File: config.mk
export PLATFORM = asap7
export DESIGN_NAME = cnn_dat_issue
export DESIGN_NICKNAME = d
export VERILOG_FILES = /design/src/rtl/cnn_dat_issue.sv
export SDC_FILE = /design/constraint.sdc
export NUM_CORES = 1
export LEC_CHECK = 0
export ABC_AREA = 1
export BUFFER_PORTS_ARGS = -buffer_cell BUFx2_ASAP7_75t_R
export CAP_MARGIN = 5
export CORE_MARGIN = 1
export CORE_UTILIZATION = 35
export CORNER = BC
export DETAILED_ROUTE_END_ITERATION = 10
export HOLD_SLACK_MARGIN = 10.0
export PLACE_DENSITY = 0.57
export SLEW_MARGIN = 15
export SYNTH_ARGS = -nofsm -noshare
export SYNTH_HDL_FRONTEND = slang
export SYNTH_SLANG_ARGS = --single-unit
File: constraint.sdc
# times in ps, capacitances in fF
create_clock -name clk -period 690 [get_ports clk]
set_clock_uncertainty 15 [all_clocks]
set_input_delay 138 -clock clk [delete_from_list [all_inputs] [get_ports clk]]
set_output_delay 138 -clock clk [all_outputs]
set_load 0.5 [all_outputs]
File: src/rtl/cnn_dat_issue.sv
// cnn_dat_issue: producer side of the convolution loop-control interface.
// Walks height (innermost), then Win/Tin tiles, then Wout/Tout tiles. For
// each beat it presents a feature-buffer read address on a valid/ready
// handshake. Every Wout tile re-reads the same height*Win_div_Tin words.
//
// Ports:
//   clk, rst              clock, synchronous active-high reset
//   start                 begin a pass (accepted only when idle)
//   height, Win_div_Tin,
//   Wout_div_Tout,
//   base_addr             pass configuration, latched on an accepted start
//   dat_rdy               downstream ready
//   dat_vld, dat_addr,
//   dat_first, dat_last   beat stream (first = h 0 of Win tile 0,
//                         last = final beat of the pass)
//   busy, done            pass in progress / one-cycle completion pulse
//   stall_cycles          count of cycles with dat_vld & !dat_rdy
//
// Optional feature macro: CNN_DAT_ISSUE_STALL_CNT_EN enables stall_cycles.
// If the macro is not defined, stall_cycles is tied to zero.
//
// state | meaning
// IDLE  | waiting for start
// RUN   | issuing beats
// FIN   | done pulse cycle
module cnn_dat_issue #(
  parameter int H_W    = 10,
  parameter int WT_W   = 8,
  parameter int ADDR_W = 16
) (
  input  logic              clk,
  input  logic              rst,
  input  logic              start,
  input  logic [H_W-1:0]    height,
  input  logic [WT_W-1:0]   Win_div_Tin,
  input  logic [WT_W-1:0]   Wout_div_Tout,
  input  logic [ADDR_W-1:0] base_addr,
  input  logic              dat_rdy,
  output logic              dat_vld,
  output logic [ADDR_W-1:0] dat_addr,
  output logic              dat_first,
  output logic              dat_last,
  output logic              busy,
  output logic              done,
  output logic [31:0]       stall_cycles
);

  typedef enum logic [1:0] {IDLE, RUN, FIN} state_t;

  state_t state, state_nxt;

  logic [H_W-1:0]    height_q, h_cnt, h_d, h_inc;
  logic [WT_W-1:0]   win_q, wout_q, win_cnt, wout_cnt, win_d, wout_d, win_inc, wout_inc;
  logic [ADDR_W-1:0] base_q, addr_d;
  logic              vld_d, first_d, last_d, busy_d, done_d;
  logic              xfer, accept, zero_cfg, h_wrap, win_wrap, tile_wrap;

  assign xfer      = dat_vld & dat_rdy;
  assign accept    = (state == IDLE) & start;
  assign zero_cfg  = (height == '0) | (Win_div_Tin == '0) | (Wout_div_Tout == '0);
  assign h_wrap    = (h_cnt == height_q - H_W'(1));
  assign win_wrap  = (win_cnt == win_q - WT_W'(1));
  assign tile_wrap = h_wrap & win_wrap;

  // Counter values for the beat following the current one
  assign h_inc    = h_wrap ? '0 : h_cnt + H_W'(1);
  assign win_inc  = h_wrap ? (win_wrap ? '0 : win_cnt + WT_W'(1)) : win_cnt;
  assign wout_inc = tile_wrap ? wout_cnt + WT_W'(1) : wout_cnt;

  always_ff @(posedge clk) begin
    if (rst) state <= IDLE;
    else     state <= state_nxt;
  end

  always_comb begin
    state_nxt = state;
    case (state)
      IDLE:    if (start) state_nxt = zero_cfg ? FIN : RUN;
      RUN:     if (xfer && dat_last) state_nxt = FIN;
      FIN:     state_nxt = IDLE;
      default: state_nxt = IDLE;
    endcase
  end

  always_comb begin
    vld_d   = dat_vld;
    addr_d  = dat_addr;
    first_d = dat_first;
    last_d  = dat_last;
    busy_d  = busy;
    done_d  = 1'b0;
    h_d     = h_cnt;
    win_d   = win_cnt;
    wout_d  = wout_cnt;
    case (state)
      IDLE: begin
        if (start) begin
          busy_d = 1'b1;
          h_d    = '0;
          win_d  = '0;
          wout_d = '0;
          if (zero_cfg) begin
            // Empty pass: no beats, a single FIN cycle with busy and done high
            done_d = 1'b1;
          end else begin
            vld_d   = 1'b1;
            addr_d  = base_addr;
            first_d = 1'b1;
            last_d  = (height == H_W'(1)) && (Win_div_Tin == WT_W'(1)) &&
                      (Wout_div_Tout == WT_W'(1));
          end
        end
      end
      RUN: begin
        if (xfer) begin
          if (dat_last) begin
            vld_d   = 1'b0;
            first_d = 1'b0;
            last_d  = 1'b0;
            busy_d  = 1'b0;
            done_d  = 1'b1;
          end else begin
            h_d     = h_inc;
            win_d   = win_inc;
            wout_d  = wout_inc;
            // New Wout tile restarts the same input window at base
            addr_d  = tile_wrap ? base_q : dat_addr + ADDR_W'(1);
            first_d = tile_wrap;
            last_d  = (h_inc == height_q - H_W'(1)) && (win_inc == win_q - WT_W'(1)) &&
                      (wout_inc == wout_q - WT_W'(1));
          end
        end
      end
      FIN: begin
        vld_d  = 1'b0;
        busy_d = 1'b0;
      end
      default: begin
        vld_d  = 1'b0;
        busy_d = 1'b0;
      end
    endcase
  end

  always_ff @(posedge clk) begin
    if (rst) begin
      dat_vld   <= 1'b0;
      dat_addr  <= '0;
      dat_first <= 1'b0;
      dat_last  <= 1'b0;
      busy      <= 1'b0;
      done      <= 1'b0;
      h_cnt     <= '0;
      win_cnt   <= '0;
      wout_cnt  <= '0;
      height_q  <= '0;
      win_q     <= '0;
      wout_q    <= '0;
      base_q    <= '0;
    end else begin
      dat_vld   <= vld_d;
      dat_addr  <= addr_d;
      dat_first <= first_d;
      dat_last  <= last_d;
      busy      <= busy_d;
      done      <= done_d;
      h_cnt     <= h_d;
      win_cnt   <= win_d;
      wout_cnt  <= wout_d;
      if (accept) begin
        height_q <= height;
        win_q    <= Win_div_Tin;
        wout_q   <= Wout_div_Tout;
        base_q   <= base_addr;
      end
    end
  end

`ifdef CNN_DAT_ISSUE_STALL_CNT_EN
  always_ff @(posedge clk) begin
    if (rst || accept)
      stall_cycles <= '0;
    else if (dat_vld && !dat_rdy && (stall_cycles != 32'hFFFF_FFFF))
      stall_cycles <= stall_cycles + 32'd1;
  end
`else
  assign stall_cycles = '0;
`endif

endmodule

==> out/qor.yml <==
run_status:
  run_status: "finished clean"
cts:
  worst_setup_hold_path_clk_slew_ps: 22
  tritoncts: "built"
  clk-insertion-delay-late_ps: 51
  cts-buffers-inserted: 9
  cts_htree_levels: 3
  root_buffer_master: "BUFx4_ASAP7_75t_R"
  post-cts-setup-buffers: 0
  post_cts_hold_buffer_count: 0
  cts_repair_resize_count: 0
  cts_num_sinks: 91
  cts_buffer_depth: 2
sta:
  tns_ps: 0
  final_setup_fails: 0
  max_slew_margin_pct: 44.96
  grt_setup_unrepaired: "no"
  fin_ws_ps: 220.0
  final_hold_viol_count: 0
  timing_worst_slew_pin_value_ps: 176.1
  hold-worst-slack_ps: 20.26
  post-route-min-period_ps: 470.0
  final-max-slew-violation-count: 0
  timing.final.crit_share_pct: 68.12
  fmaxAchievable_mhz: 2128
power_and_ir_drop:
  seq_power_share_pct: 37.6
  total_leakage_power_nw: 74.95
  p_sw_mw: 0.2558
  peakVddDrop_v: 0.001331
  internal_power_mw: 0.3848
  combinationalPowerShare_pct: 42.8
  clock_power_share_pct: 19.5
  pwr_density_cell_mw_per_mm2: 5149
  p_sw_share_pct: 39.93
die:
  fp.dieArea_sq_um: 415.5
  die_width_um: 20.38
  initial_utilization_pct: 35.72
  die_y_um: 20.38
  placeable_core_region_sq_um: 331.2
  num_rows: 67
  pin_count: 99
synthesis:
  ys_types: 32
  syn_inst: 1022
  yosys.area_share.simple_pct: 28.99
  async_reset_ff_share_pct: 0
  prevailing_post_synth_register_cell: "DFFHQNx1_ASAP7_75t_R"
  syn_avg_cell_area_sq_um: 0.1158
  synth_comb_area_leader: "compound AO/OA/AOI/OAI gates"
  yosys_warns: 1
  synth_top_area_cell: "DFFHQNx1_ASAP7_75t_R"
  synth_xor_xnor_area_share_pct: 8.553
  synth.ff_latch_count: 91
  synthDominantCellAreaShare_pct: 22.43
  synth_compound_gate_area_share_pct: 29.52
  synth.yosys.seq_area_share_pct: 22.43
  synth.cell_area_sq_um: 118.3
  synth.area.top_cells: "DFFHQNx1_ASAP7_75t_R (22%), AOI21x1_ASAP7_75t_R (8.4%), XOR2x2_ASAP7_75t_R (8.1%)"
  adder_and_majority_gate_portion_of_the_synthesized_area_pct: 0
drt:
  vias_per_cell: 6.887
  drc_errors: 0
  antenna_violating_nets_post_route: 0
  wirelength_um: 2541
  detail_route.iter0.violations: 129
  vias: 8223
  detail_route.first_pass.iterations: 4
  routed_wire_length_per_instance_um: 2.128
placement:
  placed_cells_incl_taps: 1179
  dp_worst_setup_slack_ps: 195.1
  globalplace.congestion: 0.5574
  port-buffer-count: 66
  post-dp-hpwl_um: 1960
global_routing:
  global_route.usage.total_pct: 7.540
  grt_remaining_overflow: 0
  grt_pass1_wl_um: 3999
  largest_net_degree_at_the_start_of_global_routing: 40
  vias_in_the_first_global_route: 7861
setup_path:
  arrival_ps: 498
  start_kind: "flip-flop"
  end_kind: "flip-flop"
  critPathMaxFanout: 27
  cp.required_ps: 718
  worst-setup-path-type: "reg -> reg"
final_layout:
  post_route_cells_drive_above_1_share_pct: 27.83
  final_cell_count_no_fill: 1194
  seqCellArea_sq_um: 26.54
  area_growth_synth_to_finish_pct: 5.188
  number_of_nets_in_the_finished_design: 1102
  multi_input_area_sq_um: 79.33
  fillerInstances: 1716
  antenna_cells: 0
hold_path:
  hold_class: "reg -> reg"
job:
  max_cap_violations: 0
## power by group through the flow
stage	Clock [mW]	Sequential, mW	Combinational (mW)
floorplan	0	0.243	0.249
global placement	0	0.249	0.274
detailed placement	0	0.249	0.275
CTS	0.127	0.241	0.276
global route	0.133	0.242	0.288
finish	0.125	0.241	0.274
## final timing paths
kind | to | cells past startpoint | slack, ps | from
worst max-delay path | dat_addr[7] | 11 | 220 | state[1]
worst min-delay path | base_q[15] | 1 | 20 | base_q[15]
worst max register to register | dat_addr[7] | 11 | 220 | state[1]
worst min register to register | base_q[15] | 1 | 20 | base_q[15]
## worst max-delay path, stage by stage (launching register included)
cell,delay (ps)
DFFHQNx1_ASAP7_75t_R,51
INVx1_ASAP7_75t_R,11
NOR2x1_ASAP7_75t_R,41
INVx1_ASAP7_75t_R,17
AO21x1_ASAP7_75t_R,19
OA21x2_ASAP7_75t_R,21
NAND2x1_ASAP7_75t_R,14
AO21x1_ASAP7_75t_R,66
NOR2x1_ASAP7_75t_R,75
INVx1_ASAP7_75t_R,83
AO21x1_ASAP7_75t_R,23
OA21x2_ASAP7_75t_R,16
## routing by layer
| layer | vias up | wire, um | track usage (%) |
|---|---|---|---|
| M1 | 3347 | - | - |
| M2 | 4525 | 1061 | 17.09 |
| M3 | 285 | 1284 | 15.89 |
| M4 | 66 | 125 | 1.458 |
| M5 | 0 | 69 | 1.995 |
| M6 | 0 | 0 | 0 |
| M7 | - | 0 | 0 |
## cells in the mapped netlist, types with 15 or more instances
cell                  instances
NOR3x1_ASAP7_75t_R           20
OA21x2_ASAP7_75t_R           73
OAI21x1_ASAP7_75t_R          60
AO21x1_ASAP7_75t_R           67
XOR2x2_ASAP7_75t_R           60
AND2x2_ASAP7_75t_R           45
BUFx2_ASAP7_75t_R            72
NAND2x2_ASAP7_75t_R          15
NAND2x1_ASAP7_75t_R          90
INVx1_ASAP7_75t_R           142
AO32x1_ASAP7_75t_R           19
NAND3x1_ASAP7_75t_R          37
NOR2x1_ASAP7_75t_R           89
DFFHQNx1_ASAP7_75t_R         91
AOI21x1_ASAP7_75t_R          85
## area by class of cell
class | instances | share of cell area, %
well taps | 134 | 3.140
clock inverters | 3 | 0.1992
multi-input cells | 706 | 63.75
clock buffers | 12 | 1.113
inverters | 145 | 5.132
flip-flops and latches | 91 | 21.32
tie cells | 32 | 1.125
repair buffers | 71 | 4.218
## cell families after synthesis
logic type	Yosys count
XOR/XNOR	63
buffers and inverters	224
AND/OR/NAND/NOR	326
AO/OA/AOI/OAI	317
other	1
flip-flops	91
## flip-flops by register name (all words and copies together), names as in the netlist
register   cells
wout_q         8
h_cnt         10
done           1
win_cnt        8
dat_addr      16
wout_cnt       8
dat_first      1
dat_vld        1
dat_last       1
state          2
base_q        16
height_q      10
busy           1
win_q          8
## per-stage QoR
step,instance area (sq um),power [mW],util [%]
final,124.4,0.6407,37.58
after CTS,124.4,0.6446,37.58
after detailed placement,122.8,0.5242,37.08
after floorplan,119.7,0.4914,-
after global placement,122.8,0.5233,37.08
after global routing,124.4,0.6627,37.58
## layout by cell type, fill, tap and decap left out, types with 2 or more instances in the layout
| cell type | count |
|---|---|
| AND5x1_ASAP7_75t_R | 4 |
| AOI221x1_ASAP7_75t_R | 11 |
| NAND3x1_ASAP7_75t_R | 37 |
| NOR2x1_ASAP7_75t_R | 89 |
| BUFx3_ASAP7_75t_R | 5 |
| AND2x2_ASAP7_75t_R | 45 |
| DFFHQNx1_ASAP7_75t_R | 91 |
| OA211x2_ASAP7_75t_R | 2 |
| OAI21x1_ASAP7_75t_R | 60 |
| OR4x1_ASAP7_75t_R | 2 |
| XNOR2x2_ASAP7_75t_R | 2 |
| BUFx2_ASAP7_75t_R | 66 |
| NAND2x1_ASAP7_75t_R | 90 |
| NAND2x2_ASAP7_75t_R | 15 |
| AND3x1_ASAP7_75t_R | 13 |
| TIELOx1_ASAP7_75t_R | 32 |
| NOR3x1_ASAP7_75t_R | 20 |
| OA21x2_ASAP7_75t_R | 73 |
| BUFx4_ASAP7_75t_R | 9 |
| INVx1_ASAP7_75t_R | 142 |
| AOI21x1_ASAP7_75t_R | 85 |
| XOR2x2_ASAP7_75t_R | 60 |
| BUFx4f_ASAP7_75t_R | 2 |
| INVx3_ASAP7_75t_R | 2 |
| AO32x1_ASAP7_75t_R | 19 |
| NOR2x2_ASAP7_75t_R | 6 |
| AO21x1_ASAP7_75t_R | 67 |
| OR2x2_ASAP7_75t_R | 2 |
| INVx2_ASAP7_75t_R | 3 |
Power figures use the tool's default switching activity.
